<file path="config.mk">
export PLATFORM = ihp-sg13g2
export DESIGN_NAME = alu_shifting_flat
export DESIGN_NICKNAME = d
export VERILOG_FILES = /design/src/rtl/alu_shifting_pkg.sv /design/src/rtl/alu_shifting_if.sv /design/src/rtl/alu_shifting_barrel_stage.sv /design/src/rtl/alu_shifting.sv /design/src/flat_wrapper.sv
export SDC_FILE = /design/constraint.sdc
export NUM_CORES = 1
export LEC_CHECK = 0
export ABC_AREA = 1
export BUFFER_PORTS_ARGS = -buffer_cell sg13g2_buf_4
export CORE_ASPECT_RATIO = 0.8
export CORE_UTILIZATION = 40
export DETAILED_ROUTE_END_ITERATION = 16
export HOLD_SLACK_MARGIN = 0.15
export PLACE_DENSITY_LB_ADDON = 0.12
export SLEW_MARGIN = 10
export SYNTH_ARGS = -nofsm -noshare
export SYNTH_HDL_FRONTEND = slang
export SYNTH_SLANG_ARGS = --single-unit
</file>
<file path="constraint.sdc">
create_clock -name clk -period 1.8 [get_ports clk]
set_input_delay 0.09 -clock clk [delete_from_list [all_inputs] [get_ports clk]]
set_output_delay 0.09 -clock clk [all_outputs]
set_load 0.05 [all_outputs]
</file>
<file path="src/rtl/alu_shifting_pkg.sv">
// Shared types and sizing for the alu_shifting barrel shifter/rotator.
// Operation codes come from the select decoder; fill modes steer the barrel stages.
package alu_shifting_pkg;

  localparam int WIDTH = 32;
  localparam int SHW   = 5;

  typedef enum logic [2:0] {
    OP_NONE,
    OP_SHR,
    OP_SHRA,
    OP_SHL,
    OP_ROR,
    OP_ROL,
    OP_ILLEGAL
  } op_e;

  typedef enum logic [1:0] {
    FILL_ZERO,
    FILL_SIGN,
    FILL_WRAP
  } fill_e;

endpackage

</file>
<file path="src/rtl/alu_shifting_if.sv">
// Operand, select and result bundle for alu_shifting.
// The master drives operands and selects; the slave returns results.
interface alu_shifting_if #(
  parameter int WIDTH = 32
);
  logic [WIDTH-1:0] a;
  logic [WIDTH-1:0] b;
  logic             SHR;
  logic             SHRA;
  logic             SHL;
  logic             ROR;
  logic             ROL;
  logic [WIDTH-1:0] c;
  logic             err;
  logic [WIDTH-1:0] c_q;
  logic             err_q;

  modport master (
    output a, b, SHR, SHRA, SHL, ROR, ROL,
    input  c, err, c_q, err_q
  );

  modport slave (
    input  a, b, SHR, SHRA, SHL, ROR, ROL,
    output c, err, c_q, err_q
  );
endinterface

</file>
<file path="src/rtl/alu_shifting_barrel_stage.sv">
// One fixed-distance right-shift stage of the barrel core.
// Vacated MSBs come from zero, a replicated sign bit, or the bits shifted out.
module barrel_stage
  import alu_shifting_pkg::*;
#(
  parameter int WIDTH = 32,
  parameter int DIST  = 1
) (
  input  logic [WIDTH-1:0] din,
  input  logic             en,
  input  fill_e            fill,
  input  logic             sign,
  output logic [WIDTH-1:0] dout
);

  logic [DIST-1:0] src;

  always_comb begin
    src = '0;
    unique case (fill)
      FILL_ZERO: src = '0;
      FILL_SIGN: src = {DIST{sign}};
      FILL_WRAP: src = din[DIST-1:0];
      default:   src = '0;
    endcase
    dout = en ? {src, din[WIDTH-1:DIST]} : din;
  end

endmodule

</file>
<file path="src/rtl/alu_shifting.sv">
// Combinational shift/rotate unit with registered copies of the result and error flag.
// Left operations reuse the right-shift core by bit-reversing its input and output.
module alu_shifting
  import alu_shifting_pkg::*;
#(
  parameter int WIDTH = 32,
  parameter int SHW   = 5
) (
  input logic         clk,
  input logic         clr_n,
  alu_shifting_if.slave bus
);

  function automatic logic [WIDTH-1:0] bitrev(input logic [WIDTH-1:0] v);
    logic [WIDTH-1:0] r;
    for (int i = 0; i < WIDTH; i++) r[i] = v[WIDTH-1-i];
    return r;
  endfunction

  op_e              op;
  fill_e            fill;
  logic             left;
  logic [SHW-1:0]   n;
  logic [WIDTH-1:0] chain [0:SHW];
  logic [WIDTH-1:0] shifted;
  logic             unused_b;

  assign n        = bus.b[SHW-1:0];
  assign unused_b = ^bus.b[WIDTH-1:SHW];

  // Decode: exactly one select picks an operation, several are illegal.
  always_comb begin
    op = OP_NONE;
    if ($countones({bus.SHR, bus.SHRA, bus.SHL, bus.ROR, bus.ROL}) > 1) op = OP_ILLEGAL;
    else if (bus.SHR)  op = OP_SHR;
    else if (bus.SHRA) op = OP_SHRA;
    else if (bus.SHL)  op = OP_SHL;
    else if (bus.ROR)  op = OP_ROR;
    else if (bus.ROL)  op = OP_ROL;
  end

  always_comb begin
    fill = FILL_ZERO;
    if (op == OP_SHRA) fill = FILL_SIGN;
    else if (op == OP_ROR || op == OP_ROL) fill = FILL_WRAP;
  end

  assign left     = (op == OP_SHL) || (op == OP_ROL);
  assign chain[0] = left ? bitrev(bus.a) : bus.a;

  // Barrel core: stages of 16, 8, 4, 2, 1 controlled by n from MSB to LSB.
  for (genvar k = 0; k < SHW; k++) begin : g_stage
    barrel_stage #(
      .WIDTH (WIDTH),
      .DIST  (1 << (SHW - 1 - k))
    ) u_stage (
      .din  (chain[k]),
      .en   (n[SHW-1-k]),
      .fill (fill),
      .sign (bus.a[WIDTH-1]),
      .dout (chain[k+1])
    );
  end

  assign shifted = left ? bitrev(chain[SHW]) : chain[SHW];

  always_comb begin
    bus.err = (op == OP_ILLEGAL);
    bus.c   = (op == OP_NONE || op == OP_ILLEGAL) ? '0 : shifted;
  end

  // Output register: the only state in the block.
  always_ff @(posedge clk or negedge clr_n) begin
    if (!clr_n) begin
      bus.c_q   <= '0;
      bus.err_q <= 1'b0;
    end else begin
      bus.c_q   <= bus.c;
      bus.err_q <= bus.err;
    end
  end

endmodule

</file>
<file path="src/flat_wrapper.sv">
// flat-port wrapper written by rule: the top's interface ports become plain ports
module alu_shifting_flat import alu_shifting_pkg::*;
#(
  parameter int WIDTH = 32,
  parameter int SHW   = 5
)
  (clk, clr_n, bus_a, bus_b, bus_SHR, bus_SHRA, bus_SHL, bus_ROR, bus_ROL, bus_c, bus_err, bus_c_q, bus_err_q);
  alu_shifting_if #(.WIDTH(WIDTH)) bus_i ();
  input logic clk;
  input logic clr_n;
  input wire logic [$bits(bus_i.a)-1:0] bus_a;
  input wire logic [$bits(bus_i.b)-1:0] bus_b;
  input wire logic [$bits(bus_i.SHR)-1:0] bus_SHR;
  input wire logic [$bits(bus_i.SHRA)-1:0] bus_SHRA;
  input wire logic [$bits(bus_i.SHL)-1:0] bus_SHL;
  input wire logic [$bits(bus_i.ROR)-1:0] bus_ROR;
  input wire logic [$bits(bus_i.ROL)-1:0] bus_ROL;
  output wire logic [$bits(bus_i.c)-1:0] bus_c;
  output wire logic [$bits(bus_i.err)-1:0] bus_err;
  output wire logic [$bits(bus_i.c_q)-1:0] bus_c_q;
  output wire logic [$bits(bus_i.err_q)-1:0] bus_err_q;
  assign bus_i.a = bus_a;
  assign bus_i.b = bus_b;
  assign bus_i.SHR = bus_SHR;
  assign bus_i.SHRA = bus_SHRA;
  assign bus_i.SHL = bus_SHL;
  assign bus_i.ROR = bus_ROR;
  assign bus_i.ROL = bus_ROL;
  assign bus_c = bus_i.c;
  assign bus_err = bus_i.err;
  assign bus_c_q = bus_i.c_q;
  assign bus_err_q = bus_i.err_q;
  alu_shifting #(.WIDTH(WIDTH), .SHW(SHW)) u_core (.clk(clk), .clr_n(clr_n), .bus(bus_i));
endmodule
</file>
<file path="ihp-sg13g2_excerpts/config.mk">
# Some lines of ihp-sg13g2/config.mk
# A value set with ?= is a default, which the design's own settings replace.
export DONT_USE_CELLS += \
sg13g2_lgcp_1 \
sg13g2_sighold \
sg13g2_slgcp_1 \
sg13g2_dfrbp_2
export IO_PLACER_V ?= Metal2
export IO_PLACER_H ?= Metal3
export MIN_ROUTING_LAYER    ?= Metal2
export MAX_ROUTING_LAYER    ?= Metal5
</file>
<file path="ihp-sg13g2_excerpts/tech.lef">
# Some lines of ihp-sg13g2/lef/sg13g2_tech.lef
LAYER Metal1
  TYPE ROUTING ;
  DIRECTION HORIZONTAL ;
  PITCH 0.42 ;
  WIDTH 0.16 ;
END Metal1
LAYER Metal2
  TYPE ROUTING ;
  DIRECTION VERTICAL ;
  PITCH 0.48 ;
  WIDTH 0.20 ;
END Metal2
LAYER Metal3
  TYPE ROUTING ;
  DIRECTION HORIZONTAL ;
  PITCH 0.42 ;
  WIDTH 0.20 ;
END Metal3
LAYER Metal4
  TYPE ROUTING ;
  DIRECTION VERTICAL ;
  PITCH 0.48 ;
  WIDTH 0.20 ;
END Metal4
LAYER Metal5
  TYPE ROUTING ;
  DIRECTION HORIZONTAL ;
  PITCH 0.42 ;
  WIDTH 0.20 ;
END Metal5
# Some lines of ihp-sg13g2/lef/sg13g2_stdcell.lef
SITE CoreSite
  CLASS CORE ;
  SIZE 0.48 BY 3.78 ;
END CoreSite
</file>
<file path="ihp-sg13g2_excerpts/setRC.tcl">
# Some lines of ihp-sg13g2/setRC.tcl
# Resistance in kohm and capacitance in pF, per um of wire. Final timing uses extracted values instead.
set_layer_rc -layer Metal2 -resistance 2.53519E-03 -capacitance 1.69121E-04
set_layer_rc -layer Metal3 -resistance 1.54329E-03 -capacitance 1.82832E-04
set_layer_rc -layer Metal4 -resistance 6.31424E-04 -capacitance 1.66454E-04
set_layer_rc -layer Metal5 -resistance 6.84051E-04 -capacitance 8.57431E-05
set_wire_rc -signal -resistance 2.07259E-03 -capacitance 1.73072E-04
set_wire_rc -clock -resistance 2.48603E-03 -capacitance 1.44812E-04
</file>
<file path="ihp-sg13g2_excerpts/cells.lib">
/* An excerpt, not the whole library; the values are those that the flow read. Cells: for some kinds
   of gate, the type with the most instances after synthesis (run 1). Some cells of the worst setup
   path after synthesis (run 1) are included. Delay tables are given for some arcs of that path.
   Everything else is left out. */
/* ihp-sg13g2/lib/sg13g2_stdcell_typ_1p20V_25C.lib */
library (sg13g2_stdcell_typ_1p20V_25C) {
  delay_model : table_lookup;
  capacitive_load_unit (1,pf);
  leakage_power_unit : "1pW";
  time_unit : "1ns";
  voltage_unit : "1V";
  input_threshold_pct_fall : 50;
  input_threshold_pct_rise : 50;
  nom_temperature : 25;
  nom_voltage : 1.2;
  output_threshold_pct_fall : 50;
  output_threshold_pct_rise : 50;
  slew_lower_threshold_pct_fall : 20;
  slew_lower_threshold_pct_rise : 20;
  slew_upper_threshold_pct_fall : 80;
  slew_upper_threshold_pct_rise : 80;
  operating_conditions (sg13g2_stdcell_typ_1p20V_25C) {
    process : 1;
    temperature : 25;
    voltage : 1.2;
  }
  lu_table_template (TIMING_DELAY_7x7ds1) {
    variable_1 : input_net_transition;
    variable_2 : total_output_net_capacitance;
  }
  cell (sg13g2_buf_1) {
    area : 7.2576;
    cell_leakage_power : 110.317;
    pin (X) {
      direction : "output";
      function : "A";
    }
    pin (A) {
      direction : "input";
      capacitance : 0.00226339;
    }
  }
  cell (sg13g2_buf_8) {
    area : 23.5872;
    pin (X) {
      direction : "output";
      function : "A";
      timing () {
        related_pin : "A";
        timing_sense : positive_unate;
        timing_type : combinational;
        cell_fall (TIMING_DELAY_7x7ds1) {
          index_1 ("0.0186, 0.0966, 0.174, 0.3294, 0.6408, 1.263, 2.5074");
          index_2 ("0.001, 0.1872, 0.312, 0.5184, 0.864, 1.44, 2.4");
          values ( \
            "0.0630408, 0.128584, 0.164302, 0.222447, 0.319423, 0.480942, 0.749679", \
            "0.100198, 0.166951, 0.202729, 0.260967, 0.357986, 0.519298, 0.787991", \
            "0.124937, 0.193854, 0.229647, 0.287936, 0.384826, 0.546217, 0.814808", \
            "0.160674, 0.234479, 0.270332, 0.328381, 0.425315, 0.58644, 0.855168", \
            "0.209615, 0.292884, 0.329405, 0.386781, 0.483137, 0.643491, 0.912004", \
            "0.270826, 0.368124, 0.405768, 0.465241, 0.5607, 0.720198, 0.98756", \
            "0.347584, 0.465706, 0.509064, 0.569767, 0.666411, 0.82741, 1.09411" \
          );
        }
      }
    }
    pin (A) {
      direction : "input";
      capacitance : 0.00856578;
    }
  }
  cell (sg13g2_nand2_2) {
    area : 10.8864;
    pin (Y) {
      direction : "output";
      function : "!(A*B)";
      timing () {
        related_pin : "B";
        timing_sense : negative_unate;
        timing_type : combinational;
        cell_fall (TIMING_DELAY_7x7ds1) {
          index_1 ("0.0186, 0.0966, 0.174, 0.3294, 0.6408, 1.263, 2.5074");
          index_2 ("0.001, 0.0468, 0.078, 0.1296, 0.216, 0.36, 0.6");
          values ( \
            "0.0335398, 0.133185, 0.199677, 0.309473, 0.493418, 0.799786, 1.31017", \
            "0.0573555, 0.170153, 0.237361, 0.347459, 0.53152, 0.838136, 1.34871", \
            "0.0707263, 0.201703, 0.271956, 0.383336, 0.567648, 0.874229, 1.38559", \
            "0.0874377, 0.253501, 0.332187, 0.450887, 0.638709, 0.946017, 1.45676", \
            "0.109149, 0.33448, 0.431088, 0.567201, 0.771483, 1.08904, 1.60204", \
            "0.141235, 0.454795, 0.580609, 0.752435, 0.993675, 1.34648, 1.8855", \
            "0.190172, 0.620193, 0.797667, 1.02807, 1.33693, 1.76615, 2.37824" \
          );
        }
      }
    }
    pin (A) {
      direction : "input";
      capacitance : 0.00559162;
    }
    pin (B) {
      direction : "input";
      capacitance : 0.00571313;
    }
  }
  cell (sg13g2_nand3_1) {
    area : 9.072;
    cell_leakage_power : 87.1848;
    pin (Y) {
      direction : "output";
      function : "!(A*B*C)";
    }
    pin (A) {
      direction : "input";
      capacitance : 0.00287977;
    }
    pin (B) {
      direction : "input";
      capacitance : 0.00300949;
    }
    pin (C) {
      direction : "input";
      capacitance : 0.00297917;
    }
  }
  cell (sg13g2_nor2_1) {
    area : 7.2576;
    cell_leakage_power : 82.9235;
    pin (Y) {
      direction : "output";
      function : "!(A+B)";
    }
    pin (A) {
      direction : "input";
      capacitance : 0.00304068;
    }
    pin (B) {
      direction : "input";
      capacitance : 0.00291906;
    }
  }
  cell (sg13g2_nor3_1) {
    area : 9.072;
    pin (Y) {
      direction : "output";
      function : "!(A+B+C)";
      timing () {
        related_pin : "B";
        timing_sense : negative_unate;
        timing_type : combinational;
        cell_rise (TIMING_DELAY_7x7ds1) {
          index_1 ("0.0186, 0.0966, 0.174, 0.3294, 0.6408, 1.263, 2.5074");
          index_2 ("0.001, 0.0234, 0.039, 0.0648, 0.108, 0.18, 0.3");
          values ( \
            "0.0713288, 0.270165, 0.406929, 0.632144, 1.00944, 1.63824, 2.68612", \
            "0.0964829, 0.298894, 0.436026, 0.66196, 1.03993, 1.66866, 2.71678", \
            "0.112423, 0.325133, 0.462346, 0.688677, 1.06671, 1.69619, 2.74478", \
            "0.133441, 0.375226, 0.51581, 0.743072, 1.12124, 1.75103, 2.80035", \
            "0.161297, 0.45986, 0.614888, 0.851935, 1.23404, 1.86441, 2.91316", \
            "0.203621, 0.587076, 0.772111, 1.03961, 1.44614, 2.08793, 3.13766", \
            "0.268895, 0.768212, 1.00489, 1.33168, 1.80298, 2.50073, 3.58586" \
          );
        }
      }
    }
    pin (A) {
      direction : "input";
      capacitance : 0.00301098;
    }
    pin (B) {
      direction : "input";
      capacitance : 0.00302226;
    }
    pin (C) {
      direction : "input";
      capacitance : 0.00289876;
    }
  }
}
</file>
# Yosys cells after proc, flatten, opt, wreduce, memory -nomap -nowiden
# Index checks and enable logic that the tools add are counted.
# word_totals
latch_bits	0
ram_bits	0
romBits	0
mem_count	0
regBits	33
# op_classes
n_reduce_logical	4
addsub	4
mux	21
div_mod_pow	0
mul	0
n_lt_le_gt_ge	1
bitwise	0
eq_ne	7
shifts	0
# ops
cell	count
$mux W32	8
$add A32 B1 Y32	1
$add A32 B32 Y32	1
$gt A32 B2 Y1 const B	1
$pmux W16 S2	1
$mux W3	6
$pmux W8 S2	1
$eq A3 B3 Y1 const B	3
$pmux W4 S2	1
$eq A3 B2 Y1 const B	2
$add A1 B1 Y2	2
$mux W2	2
$pmux W2 S2	1
$logic_not A3 Y1	1
$logic_or A1 B1 Y1	3
$eq A2 B1 Y1 const B	1
$eq A2 B2 Y1 const B	1
$pmux W1 S2	1

# Longest topological paths before layout
# Gate-level depths: netlist (run 1).
# depth
word_depth	23
mapped_depth	21
depth_no_buf	19

# Modules after synthesis
# A second synthesis (run 1) with hierarchy kept.
# hier_totals
cells_unflattened	677
area_unflattened_um2	9142.8
# by_module_without_submodules
mod	area_per_inst_um2	instances	cells_each	seq_area_each_um2
alu_shifting	4523.3	1	343	1616.6
barrel_stage at u_core.g_stage[0].u_stage	1206.6	1	110	0.0
barrel_stage at u_core.g_stage[1].u_stage	899.9	1	74	0.0
barrel_stage at u_core.g_stage[2].u_stage	869.1	1	56	0.0
barrel_stage at u_core.g_stage[3].u_stage	831.0	1	48	0.0
barrel_stage at u_core.g_stage[4].u_stage	812.9	1	46	0.0

# Worst setup path after synthesis (run 1)
# No wires, ideal clock.
# synth_path
path_type	input -> register
startpoint	in bus_SHRA
endpoint	reg u_core.bus.c_q[20] (netlist name)
slack_ns	-0.093
path_stages	19
t_required_ns	1.550
n_path_buf	3
arrival_time_ns	1.642
path_cell_list	buf_4 -> nor3_1 -> nand2_1 -> a21oi_2 -> nand2_2 -> buf_8 -> buf_8 -> nand2_2 -> nand2_1 -> nand2_1 -> nand2_1 -> nand2_1 -> nand2_1 -> nand2_1 -> nand3_1 -> nand2_1 -> nand2_1 -> nand3_1 -> nor2b_1
# synth_between
elab_chain_cells	18
elab_cells_between_ends	30
cone_classes	add/sub: 3; order compare: 1; eq/ne: 7; mux: 15; reduce/logical: 4
# synth_rtl
item	line_no	source
start: declaration	flat_wrapper.sv:14	input wire logic [$bits(bus_i.SHRA)-1:0] bus_SHRA;
$add A1 B1 Y2 (implied by the code)	alu_shifting.sv:34	if ($countones({bus.SHR, bus.SHRA, bus.SHL, bus.ROR, bus.ROL}) > 1) op = OP_ILLEGAL;
$add A32 B32 Y32 (implied by the code)	alu_shifting.sv:34	
$add A32 B1 Y32 (implied by the code)	alu_shifting.sv:34	
$gt A32 B2 Y1	alu_shifting.sv:34	
$mux W3 *	alu_shifting.sv:34	
$eq A3 B3 Y1, on equally long branches	alu_shifting.sv:45, alu_shifting.sv:48	
$logic_or A1 B1 Y1	alu_shifting.sv:45	else if (op == OP_ROR || op == OP_ROL) fill = FILL_WRAP;
$mux W2	alu_shifting.sv:45	
$mux W2	alu_shifting.sv:44	if (op == OP_SHRA) fill = FILL_SIGN;
$eq A2 B2 Y1 / $eq A2 B1 Y1 (equally long branches)	alu_shifting_barrel_stage.sv:20	unique case (fill)
$pmux W16 S2	alu_shifting_barrel_stage.sv:20	
$mux W32 (5 in series)	alu_shifting_barrel_stage.sv:26	dout = en ? {src, din[WIDTH-1:DIST]} : din;
$mux W32	alu_shifting.sv:65	assign shifted = left ? bitrev(chain[SHW]) : chain[SHW];
$mux W32 *	alu_shifting.sv:69	bus.c = (op == OP_NONE || op == OP_ILLEGAL) ? '0 : shifted;
via bus_c[20]	flat_wrapper.sv:18	output wire logic [$bits(bus_i.c)-1:0] bus_c;
# Mark *: on every way through the listed nets, which the timed path passes. The rest lies on a longest branch.

# Worst setup path in the final report (run 1)
# layout_path
startpoint	in bus_ROL
endpoint	out bus_c[23]
# layout_between
elab_chain_cells	19
elab_cells_between_ends	33
cone_classes	add/sub: 3; order compare: 1; eq/ne: 7; mux: 18; reduce/logical: 4
# layout_rtl
item	line_no	source
start: declaration	flat_wrapper.sv:17	input wire logic [$bits(bus_i.ROL)-1:0] bus_ROL;
branches (longest 5 deep; another with $add A32 B32 Y32)	--	
$mux W3 *	alu_shifting.sv:34	
$eq A3 B3 Y1, on equally long branches	alu_shifting.sv:45, alu_shifting.sv:48	
$logic_or A1 B1 Y1	alu_shifting.sv:45	
$mux W2	alu_shifting.sv:45	
$mux W2	alu_shifting.sv:44	
$eq A2 B2 Y1 / $eq A2 B1 Y1 (equally long branches)	alu_shifting_barrel_stage.sv:20	
$pmux W16 S2	alu_shifting_barrel_stage.sv:20	
$mux W32 (5 in series)	alu_shifting_barrel_stage.sv:26	
$mux W32	alu_shifting.sv:65	
$mux W32 *	alu_shifting.sv:69	
end: declaration	flat_wrapper.sv:18	
# Mark *: on every way between the ends.

# Use of the excerpt's cells after synthesis (run 1)
# synth_cell_usage
cell	count	area_um2
nand3_1	293	2658.1
buf_1	37	268.5
nor2_1	34	246.8
nand2_2	7	76.2
buf_8	5	117.9
nor3_1	3	27.2
other types (17)	393	4365.4
all cells	772	7760.2

# Worst setup path after synthesis (run 1), arc by arc
# No wires, ideal clock.
# synth_launch
path_type	input -> register
input_arrival_ns	0.0900
# synth_path_arcs
cell	pins	edges	in_slew_ns	output_load_pF	arc_delay_ns
buf_4	A->X	fall->fall	0.0000	0.0223	0.0682
nor3_1	B->Y	fall->rise	0.0313	0.0031	0.0941
nand2_1	B->Y	rise->fall	0.0797	0.0087	0.0896
a21oi_2	A1->Y	fall->rise	0.0737	0.0173	0.1104
nand2_2	B->Y	rise->fall	0.1002	0.0120	0.0852
buf_8	A->X	fall->fall	0.0573	0.0481	0.0982
buf_8	A->X	fall->fall	0.0345	0.0364	0.0831
nand2_2	A->Y	fall->rise	0.0296	0.0062	0.0310
nand2_1	B->Y	rise->fall	0.0277	0.0028	0.0457
nand2_1	A->Y	fall->rise	0.0324	0.0062	0.0423
nand2_1	B->Y	rise->fall	0.0530	0.0028	0.0540
nand2_1	A->Y	fall->rise	0.0338	0.0062	0.0427
nand2_1	B->Y	rise->fall	0.0530	0.0028	0.0540
nand2_1	A->Y	fall->rise	0.0349	0.0058	0.0419
nand3_1	A->Y	rise->fall	0.0516	0.0058	0.0847
nand2_1	B->Y	fall->rise	0.0796	0.0029	0.0533
nand2_1	A->Y	rise->fall	0.0378	0.0057	0.0564
nand3_1	A->Y	fall->rise	0.0572	0.0023	0.0416
nor2b_1	B_N->Y	rise->rise	0.0446	0.0514	0.3757
# synth_capture
arrival_time_ns	1.6422
t_required_ns	1.5497
slack_ns	-0.0926

==> results of run 1 <==
## cell families (layout without fill, tap and decap cells)
| family | count (synthesis) | after routing | synth area share, % |
|---|---|---|---|
| AOI/OAI and AO/OA | 9 | 9 | 1.12 |
| xor gates and xnor gates | 4 | 4 | 0.748 |
| buffers and inverters | 84 | 320 | 8.81 |
| DFF | 33 | 33 | 20.8 |
| and+or+nand+nor | 642 | 642 | 68.5 |
## metal layers
layer / wire (µm) / part of all wire, %
Metal5: 48 / 0.20
Metal4: 734 / 3.1
Metal3: 10100 / 43
Metal2: 12500 / 53
## report_power, final
part | internal, W | switching (W)
Sequential | 0.00108 | 0.0000125
Combinational | 0.000589 | 0.000833
Clock | 0.000378 | 0.000207
Total | 0.00205 | 0.00105
## timing repair
action	CTS	global route
setup buffers	25	15
endpoints found under the hold margin	5	0
gates resized for setup	84	90
pin swaps	67	57
endpoints found under the setup margin	64	64
hold buffers	1	0
gates cloned	0	0
## cell type report
cell class | instances | area (µm²) | share of cell area [%]
Sequential cell | 33 | 1620 | 14.0
Timing Repair Buffer | 275 | 3520 | 30.4
Inverter | 29 | 165 | 1.43
Multi-Input combinational cell | 655 | 6030 | 52.1
Clock buffer | 9 | 212 | 1.83
Clock inverter | 7 | 38.1 | 0.329
## synth_stat cells, types with 2 or more instances
library cell / count / area [µm²]
inv_1: 28 / 152
buf_1: 37 / 269
a21oi_1: 5 / 45.4
nand2b_1: 11 / 99.8
nor3_1: 3 / 27.2
nand3_1: 293 / 2660
dfrbpq_1: 33 / 1620
nor2_2: 3 / 32.7
o21ai_1: 3 / 27.2
nor2b_1: 16 / 145
buf_2: 10 / 90.7
buf_4: 3 / 43.5
nand2_1: 269 / 1950
nand3b_1: 4 / 50.8
nor2_1: 34 / 247
nand2_2: 7 / 76.2
buf_8: 5 / 118
xor2_1: 2 / 29.0
xnor2_1: 2 / 29.0
## cells in the final DEF (no fill, tap or decap), drive strengths merged, types with 2 or more instances in the layout
cell type,netlist,final
a21oi,6,6
buf,55,283
dfrbpq,33,33
inv,29,36
nand2,276,276
nand2b,12,12
nand3,293,293
nand3b,4,4
nor2,37,37
nor2b,16,16
nor3,3,3
o21ai,3,3
xnor2,2,2
xor2,2,2
## final timing paths
kind	to	cells past startpoint
max	bus_c[23]	21
min in group asynchronous	u_core.bus.c_q[5]	2
min	u_core.bus.c_q[26]	5
max in group asynchronous	u_core.bus.c_q[15]	4
## flip-flops by register name, indices dropped and copies added, names as in the netlist
register and cells:
u_core.bus.c_q 32, u_core.bus.err_q 1
## stage by stage
step	cell area [µm²]	setup TNS [ns]	instances	worst slack [ns]
after floorplan	7880	0	772	0.108
after global placement	10100	-2.66	951	-0.111
after detailed placement	10100	-15.56	953	-0.336
after CTS	11100	-4.78	995	-0.173
after global routing	11600	-13.00	1008	-0.360
final	11600	-6.23	1008	-0.212
## tightest hold or removal path: stages
cell and delay (ns):
buf_4 0.07, nand3_1 0.05, nand2_2 0.06, nor2_2 0.06
nor2_2 0.06
==> flow_summary.yaml, run 1 <==
outcome:
  status: "finished with violations"
  failed_checks: "negative setup slack"
routing:
  vias_per_cell: 5.84
  drc: 0
  vias: 5883
  wl_per_cell_um: 23.3
  firstDrtPassIters: 4
  antenna_left: 0
  drtIter0Drc: 405
  drt-total-wl_mm: 23.5
synthesis:
  synth_nets: 843
  netlist-cell-type-count: 23
  synth_seq_cells: 33
  synth_area_um2: 7760
  ys_warn_count: 1
  syn_area_per_cell_um2: 10.1
  synth_ff_type: "dfrbpq_1"
  synth_seq_area_share_pct: 20.8
  synth_cells: 772
sta:
  finalCriticalPeriod_ns: 2.01
  drv_fanout: 0
  fin_ws_ns: -0.212
  maxSlewViolCount: 0
  relSlewSlack_pct: 86.3
  worstMarginPinSlew_ns: 0.343
  setup_viol: 44
  max_freq_mhz: 497
  holdWs_ns: 0.267
  layout_worst_path_cycle_share_pct: 112
  hold_viol: 0
  rsz0062_at_grt: "true"
worst_setup_path:
  crit_required_ns: 1.71
  cp_top_family: "simple AND/OR/NAND/NOR gates"
  worst-path-max-fanout: 7
  crit_path_top_delay_cell: "nand3_1"
  worst_setup_path_start_kind: "primary input"
  worstPathArrival_ns: 1.92
  crit_start: "bus_ROL"
  path_cells: "buf_8 > xor2_1 > nand2_1 > nand2_2 > nor2_2 > buf_1 > nand2_2 > buf_8 > buf_16 > nand2b_1 > nand3_1 > nand2_2 > nand3_1 > nand3_1 > nand3_1 > nand3_1 > nand2_2 > nand2_2 > nand2_2 > nor2b_2 > buf_8"
  path_class: "primary input to output port"
  cp_slowest_stage_delay_ns: 0.14
  worst_setup_path_end_kind: "output port"
  path_common_cell: "nand2_2"
  path_buf_inv: 5
global_route:
  metal3_usage_pct: 16.3
  top_usage_layer: "Metal2"
  metal4_usage_pct: 0
  grtUsageTotal_pct: 10.2
  grt_max_degree: 9
  globalRouteOverflowTotal: 0
  grt_pass1_wl_mm: 37.0
  grt_pass1_vias: 5828
  antenna_found_initial: 0
  grt_use_metal2_pct: 25.4
clock_network:
  cts_buffers: 9
  cts_sinks: 33
  cts_max_level: 3
  clock_path_buffers: 2
  clock-root-buffer: "buf_8"
  clk_pin_slew_ns: 0.02
  cts_tree: "done"
placed_design:
  gp_congestion: 0.586
  dp_hpwl_mm: 19.5
  place.port_buffers: 109
die:
  rows: 32
  die_area_um2: 30400
  initial_utilization_pct: 41.4
  dieWidth_um: 191
  fp.dieH_um: 160
  coreArea_um2: 18800
  n_tap_cell: 0
  ioPinCount: 137
final_layout:
  fin_nets: 1074
  diodes: 0
  syn2layout_area_growth_pct: 49.3
  num-fill-cells: 1101
  drive_gt1_share_pct: 32.3
  postLayoutCoreUtil_pct: 61.8
flow_run:
  cap_violations: 0
pwr:
  p_per_area_nw_per_um2: 267
  p_total_w: 0.00310
  peakVddDrop_mv: 9.73
  leakage_nw: 531
worst_hold_path:
  hold_path.startpoint: "bus_b[0]"
  hold_path.class: "primary input to flop"
Power figures use the tool's default switching activity.
==> run 2, diff against run 1 <==
Settings changed: CORE_UTILIZATION 40 to 45.
==> run 2 against run 1 <==
The flow still finishes with violations (negative setup slack). Sequential power about the same. Via count increased by 1.6%. Routed wire length decreased by 2.1%. Sequential share of layout area about the same. Final cell count increased by 0.20%. Flip-flop and latch count unchanged. Largest power group unchanged. Power increased by 0.39%. Clock-buffer cell count unchanged.
==> flow_summary.yaml, run 2 (synthesis results as in run 1) <==
worst_setup_path:
  worst_setup_path_end_kind: "output port"
  path_class: "primary input to output port"
  crit_start: "bus_ROL"
  worst_setup_path_start_kind: "primary input"
  crit_required_ns: 1.71
  worst-path-max-fanout: 6
  worstPathArrival_ns: 1.91
routing:
  wl_per_cell_um: 22.7
  dr_wl_metal4_um: 859
  antenna_left: 0
  drc: 0
  wl_metal3_mm: 10.0
  firstDrtPassIters: 5
  drt-total-wl_mm: 23.0
  drtIter0Drc: 484
  wl_metal2_mm: 12.1
  vias_per_cell: 5.92
  vias: 5977
sta:
  maxSlewViolCount: 0
  drv_fanout: 0
  worstMarginPinSlew_ns: 0.223
  fin_ws_ns: -0.198
  hold_viol: 0
  holdWs_ns: 0.256
  relSlewSlack_pct: 91.1
  finalCriticalPeriod_ns: 2.00
  max_freq_mhz: 500
  layout_worst_path_cycle_share_pct: 111
  rsz0062_at_grt: "true"
  setup_viol: 36
final_layout:
  top_register: "u_core.bus.c_q"
  reg.largest.list: "u_core.bus.c_q x32, u_core.bus.err_q x1"
  postLayoutCoreUtil_pct: 69.7
  drive_gt1_share_pct: 28.9
  fin_cells: 1010
  largest_reg_flops: 32
  diodes: 0
  syn2layout_area_growth_pct: 49.1
  fin_nets: 1076
  final_cell_mix: "nand3_1, nand2_1, buf_1"
  final_common_cell: "nand3_1"
die:
  rows: 30
  dieWidth_um: 182
  fp.dieH_um: 152
  die_area_um2: 27700
  coreArea_um2: 16600
  n_tap_cell: 0
  initial_utilization_pct: 46.7
  ioPinCount: 137
placed_design:
  dp_hpwl_mm: 18.9
  place.port_buffers: 109
  pre_cts_slack_ns: -0.369
  place_inst: 944
  gp_congestion: 0.547
outcome:
  status: "finished with violations"
  failed_checks: "negative setup slack"
pwr:
  peakVddDrop_mv: 8.86
  p_per_area_nw_per_um2: 269
  p_total_w: 0.00311
  leakage_nw: 404
global_route:
  antenna_found_initial: 0
  globalRouteOverflowTotal: 0
  grt_max_degree: 9
  grt_pass1_vias: 5815
  grt_pass1_wl_mm: 36.2
  grtUsageTotal_pct: 10.9
clock_network:
  cts_tree: "done"
  clk_pin_slew_ns: 0.03
  clock_path_buffers: 2
  clock-root-buffer: "buf_8"
  cts_buffers: 9
  cts_max_level: 3
  cts_sinks: 33
worst_hold_path:
  hold_path.class: "primary input to flop"
  hold_path.startpoint: "bus_b[0]"
flow_run:
  cap_violations: 0
==> run 2: cell count changes in the layout (fill, tap and decap cells not counted), sizes merged <==
cell | before | now
buf | 283 | 285
==> run 2: path summary, 6_finish.rpt <==
| path | cells after the start | slack [ns] | to |
|---|---|---|---|
| max | 21 | -0.20 | bus_c[14] |
| min | 5 | 0.26 | u_core.bus.c_q[25] |
| max in group asynchronous | 4 | 0.81 | u_core.bus.c_q[17] |
| min in group asynchronous | 2 | 0.50 | u_core.bus.c_q[5] |
==> run 2: area by class of cell <==
class	count	area, µm²
flip-flops and latches	33	1620
clock buffers	9	212
fillers	889	5030
clock inverters	7	38.1
inverters	29	167
multi-input cells	655	5890
repair buffers	277	3640
==> run 2: worst max-delay path, stage by stage <==
cell and delay [ns]:
buf_16 0.05, xor2_1 0.18, nand2_2 0.11, a21oi_2 0.09, nand2_2 0.12, buf_8 0.11
buf_16 0.07, buf_1 0.07, nand2b_2 0.04, nand3_1 0.08, nand2_1 0.06, nand3_1 0.09
buf_4 0.11, nand3_1 0.06, nand3_1 0.12, nand3_1 0.09, nand2_2 0.10, nand2_2 0.05
nand2_2 0.05, nor2b_2 0.07, buf_8 0.10
==> run 2: metrics by stage <==
stage                     area, µm²  setup TNS [ns]
final                         11600           -5.33
after CTS                     11100           -2.42
after global placement         9970           -2.60
after detailed placement       9980          -17.42
after global routing          11600          -12.41
after floorplan                7880               0
==> run 2: routing by layer <==
metal / track usage, % / part of all wire (%) / up-vias
Metal5: 0 / 0.022 / -
Metal4: 0.210 / 3.7 / 2
Metal3: 17.3 / 44 / 201
Metal2: 27.2 / 53 / 2710
Metal1: - / - / 3064
==> run 2: timing repair <==
action / CTS / global route
setup buffers: 44 / 9
hold buffers: 1 / 0
setup endpoints to repair: 64 / 64
pin swaps: 55 / 72
endpoints found under the hold margin: 5 / 0
resized for setup: 87 / 75
==> run 2: report_power, final <==
group / switching, W / internal, W / total, W
sequential: 0.0000126 / 0.00108 / 0.00109
combinational: 0.000817 / 0.000608 / 0.00142
clock: 0.000216 / 0.000378 / 0.000595
==> run 3, diff against run 2 <==
Settings changed: ABC_AREA 1 to 0, TNS_END_PERCENT set to 50.
==> run 3 against run 2 <==
The flow still finishes with violations (negative setup slack). Clock-buffer cell count did not move. Global-route usage decreased by 0.63 points. Core utilization fell by 4.4 points. First-iteration DRC count fell by 30%. Worst hold slack lost 0.032 ns. Highest routed layer unchanged.
==> flow_summary.yaml, run 3 <==
synthesis:
  synth_top_area_share_pct: 28.0
  syn_area_per_cell_um2: 17.0
  synth_cells: 481
  synth_most_common_cell: "mux4_1"
  synth_area_leaders: "mux4_1, dfrbpq_1, mux2_1"
  synth_area_um2: 8170
  synth_ff_type: "dfrbpq_1"
  synth_top_cells_by_count: "mux4_1, mux2_1, nand2_1"
  synth_seq_cells: 33
  yosysTopAreaCell: "mux4_1"
  netlist-cell-type-count: 34
  synth_nets: 552
  synth_seq_area_share_pct: 19.8
  ys_warn_count: 1
sta:
  fin_ws_ns: -0.0718
  finalCriticalPeriod_ns: 1.87
  setup_viol: 29
  layout_worst_path_cycle_share_pct: 104
  worstMarginPinSlew_ns: 0.352
  maxSlewViolCount: 0
  relSlewSlack_pct: 86.0
  rsz0062_at_grt: "true"
  max_freq_mhz: 534
  hold_viol: 0
  drv_fanout: 0
worst_hold_path:
  hold_path.startpoint: "bus_SHL"
  hold_path.class: "primary input to flop"
  min_to: "u_core.bus.err_q"
  worstHoldPathCells: 4
worst_setup_path:
  worst_setup_path_end_kind: "output port"
  worst_setup_path_start_kind: "primary input"
  worst-path-max-fanout: 8
  path_class: "primary input to output port"
  crit_start: "bus_SHRA"
  worstPathArrival_ns: 1.78
  crit_required_ns: 1.71
global_route:
  globalRouteOverflowTotal: 0
  metal3_usage_pct: 17.3
  antenna_found_initial: 0
  metal4_usage_pct: 0
  grt_pass1_vias: 4995
  grtUsageTotal_pct: 10.3
  grt_pass1_wl_mm: 34.5
  grt_max_degree: 9
  top_usage_layer: "Metal2"
  grt_use_metal2_pct: 24.3
routing:
  wl_per_cell_um: 30.4
  firstDrtPassIters: 4
  vias_per_cell: 6.63
  drtIter0Drc: 337
  wl_metal2_mm: 11.7
  wl_metal3_mm: 10.5
  dr_wl_metal4_um: 592
  vias: 4974
  drt-total-wl_mm: 22.8
  antenna_left: 0
  drc: 0
final_layout:
  largest_reg_flops: 32
  top_register: "u_core.bus.c_q"
  drive_gt1_share_pct: 27.1
  syn2layout_area_growth_pct: 40.8
  fin_nets: 816
  diodes: 0
  num-fill-cells: 882
  final_cell_mix: "buf_1, buf_4, mux4_1"
  final_common_cell: "buf_1"
  reg.largest.list: "u_core.bus.c_q x32, u_core.bus.err_q x1"
clock_network:
  cts_tree: "done"
  cts_sinks: 33
  clock_path_buffers: 2
  clock-root-buffer: "buf_8"
  clk_pin_slew_ns: 0.03
  cts_max_level: 3
  cts_buffers: 9
die:
  coreArea_um2: 17600
  n_tap_cell: 0
  dieWidth_um: 186
  ioPinCount: 137
  initial_utilization_pct: 46.4
  rows: 31
  die_area_um2: 28900
  fp.dieH_um: 155
placed_design:
  place.port_buffers: 109
  gp_congestion: 0.516
  dp_hpwl_mm: 19.0
  pre_cts_slack_ns: -0.113
pwr:
  peakVddDrop_mv: 1.54
  p_per_area_nw_per_um2: 242
  p_total_w: 0.00278
  leakage_nw: 480
outcome:
  status: "finished with violations"
  failed_checks: "negative setup slack"
flow_run:
  cap_violations: 0
[run 3: power breakdown]
group / total (W) / switching [W] / internal (W)
Sequential: 0.00105 / 0.00000703 / 0.00104
Combinational: 0.00115 / 0.000589 / 0.000557
Clock: 0.000583 / 0.000205 / 0.000378
[run 3: metrics by stage]
stage          util, %  std cells  instance area [µm²]  hold slack [ns]  TNS [ns]
3_3_place_gp      60.1        694                10600            0.301     -1.28
5_1_grt           65.3        750                11500            0.219     -4.48
4_1_cts           63.0        724                11100            0.240    -0.766
2_1_floorplan        -        481                 8220            0.187     -9.01
3_5_place_dp      60.1        694                10600            0.309     -2.05
6_report          65.3        750                11500            0.224     -1.12
[run 3: logic make-up (layout without fill, tap and decap cells)]
family                 Yosys count  after routing  share of synthesized area [%]
AND/OR/NAND/NOR                144            144                           16.4
XOR/XNOR                         4              4                          0.711
buffers and inverters           62            331                           7.31
multiplexers                   111            111                           39.4
flip-flops                      33             33                           19.8
AO/OA/AOI/OAI                  127            127                           16.4
[run 3: worst max-delay path: stages]
cell and delay (ns):
buf_8 0.06, or3_1 0.16, nor2_2 0.08, buf_8 0.11, buf_16 0.08, mux4_1 0.28
buf_1 0.10, mux4_1 0.20, and2_1 0.09, a221oi_1 0.16, or3_1 0.13, o21ai_1 0.09
buf_4 0.13
[run 3: per-layer routing]
| layer | vias to the layer above | share of wire [%] |
|---|---|---|
| Metal4 | 8 | 2.6 |
| Metal3 | 140 | 46 |
| Metal5 | - | 0.17 |
| Metal1 | 2483 | - |
| Metal2 | 2343 | 51 |
[run 3: worst max-delay path by stage]
stage	endpoint	slack [ns]	cells past startpoint
6_report	bus_c[30]	-0.07	13
3_5_place_dp	bus_c[21]	-0.11	12
4_1_cts	bus_c[2]	-0.05	12
2_1_floorplan	u_core.bus.c_q[29]	-0.27	10
5_1_grt	bus_c[26]	-0.19	15
3_3_place_gp	bus_c[2]	-0.07	12
[run 3: repair_timing]
action	4_1_cts	5_1_grt
setup buffers	13	26
setup endpoints to repair	32	33
pin swaps	27	29
hold endpoints to repair	4	0
hold buffers	1	0
gates resized for setup	19	29
[run 3: final cells by class]
class                      count  area [µm²]  area share [%]
clock buffer                   9         212            1.85
timing repair buffer         307        3560            30.9
inverter                       8        43.5           0.379
sequential                    33        1620            14.1
clock inverter                 7        38.1           0.331
multi-input combinational    386        6030            52.5
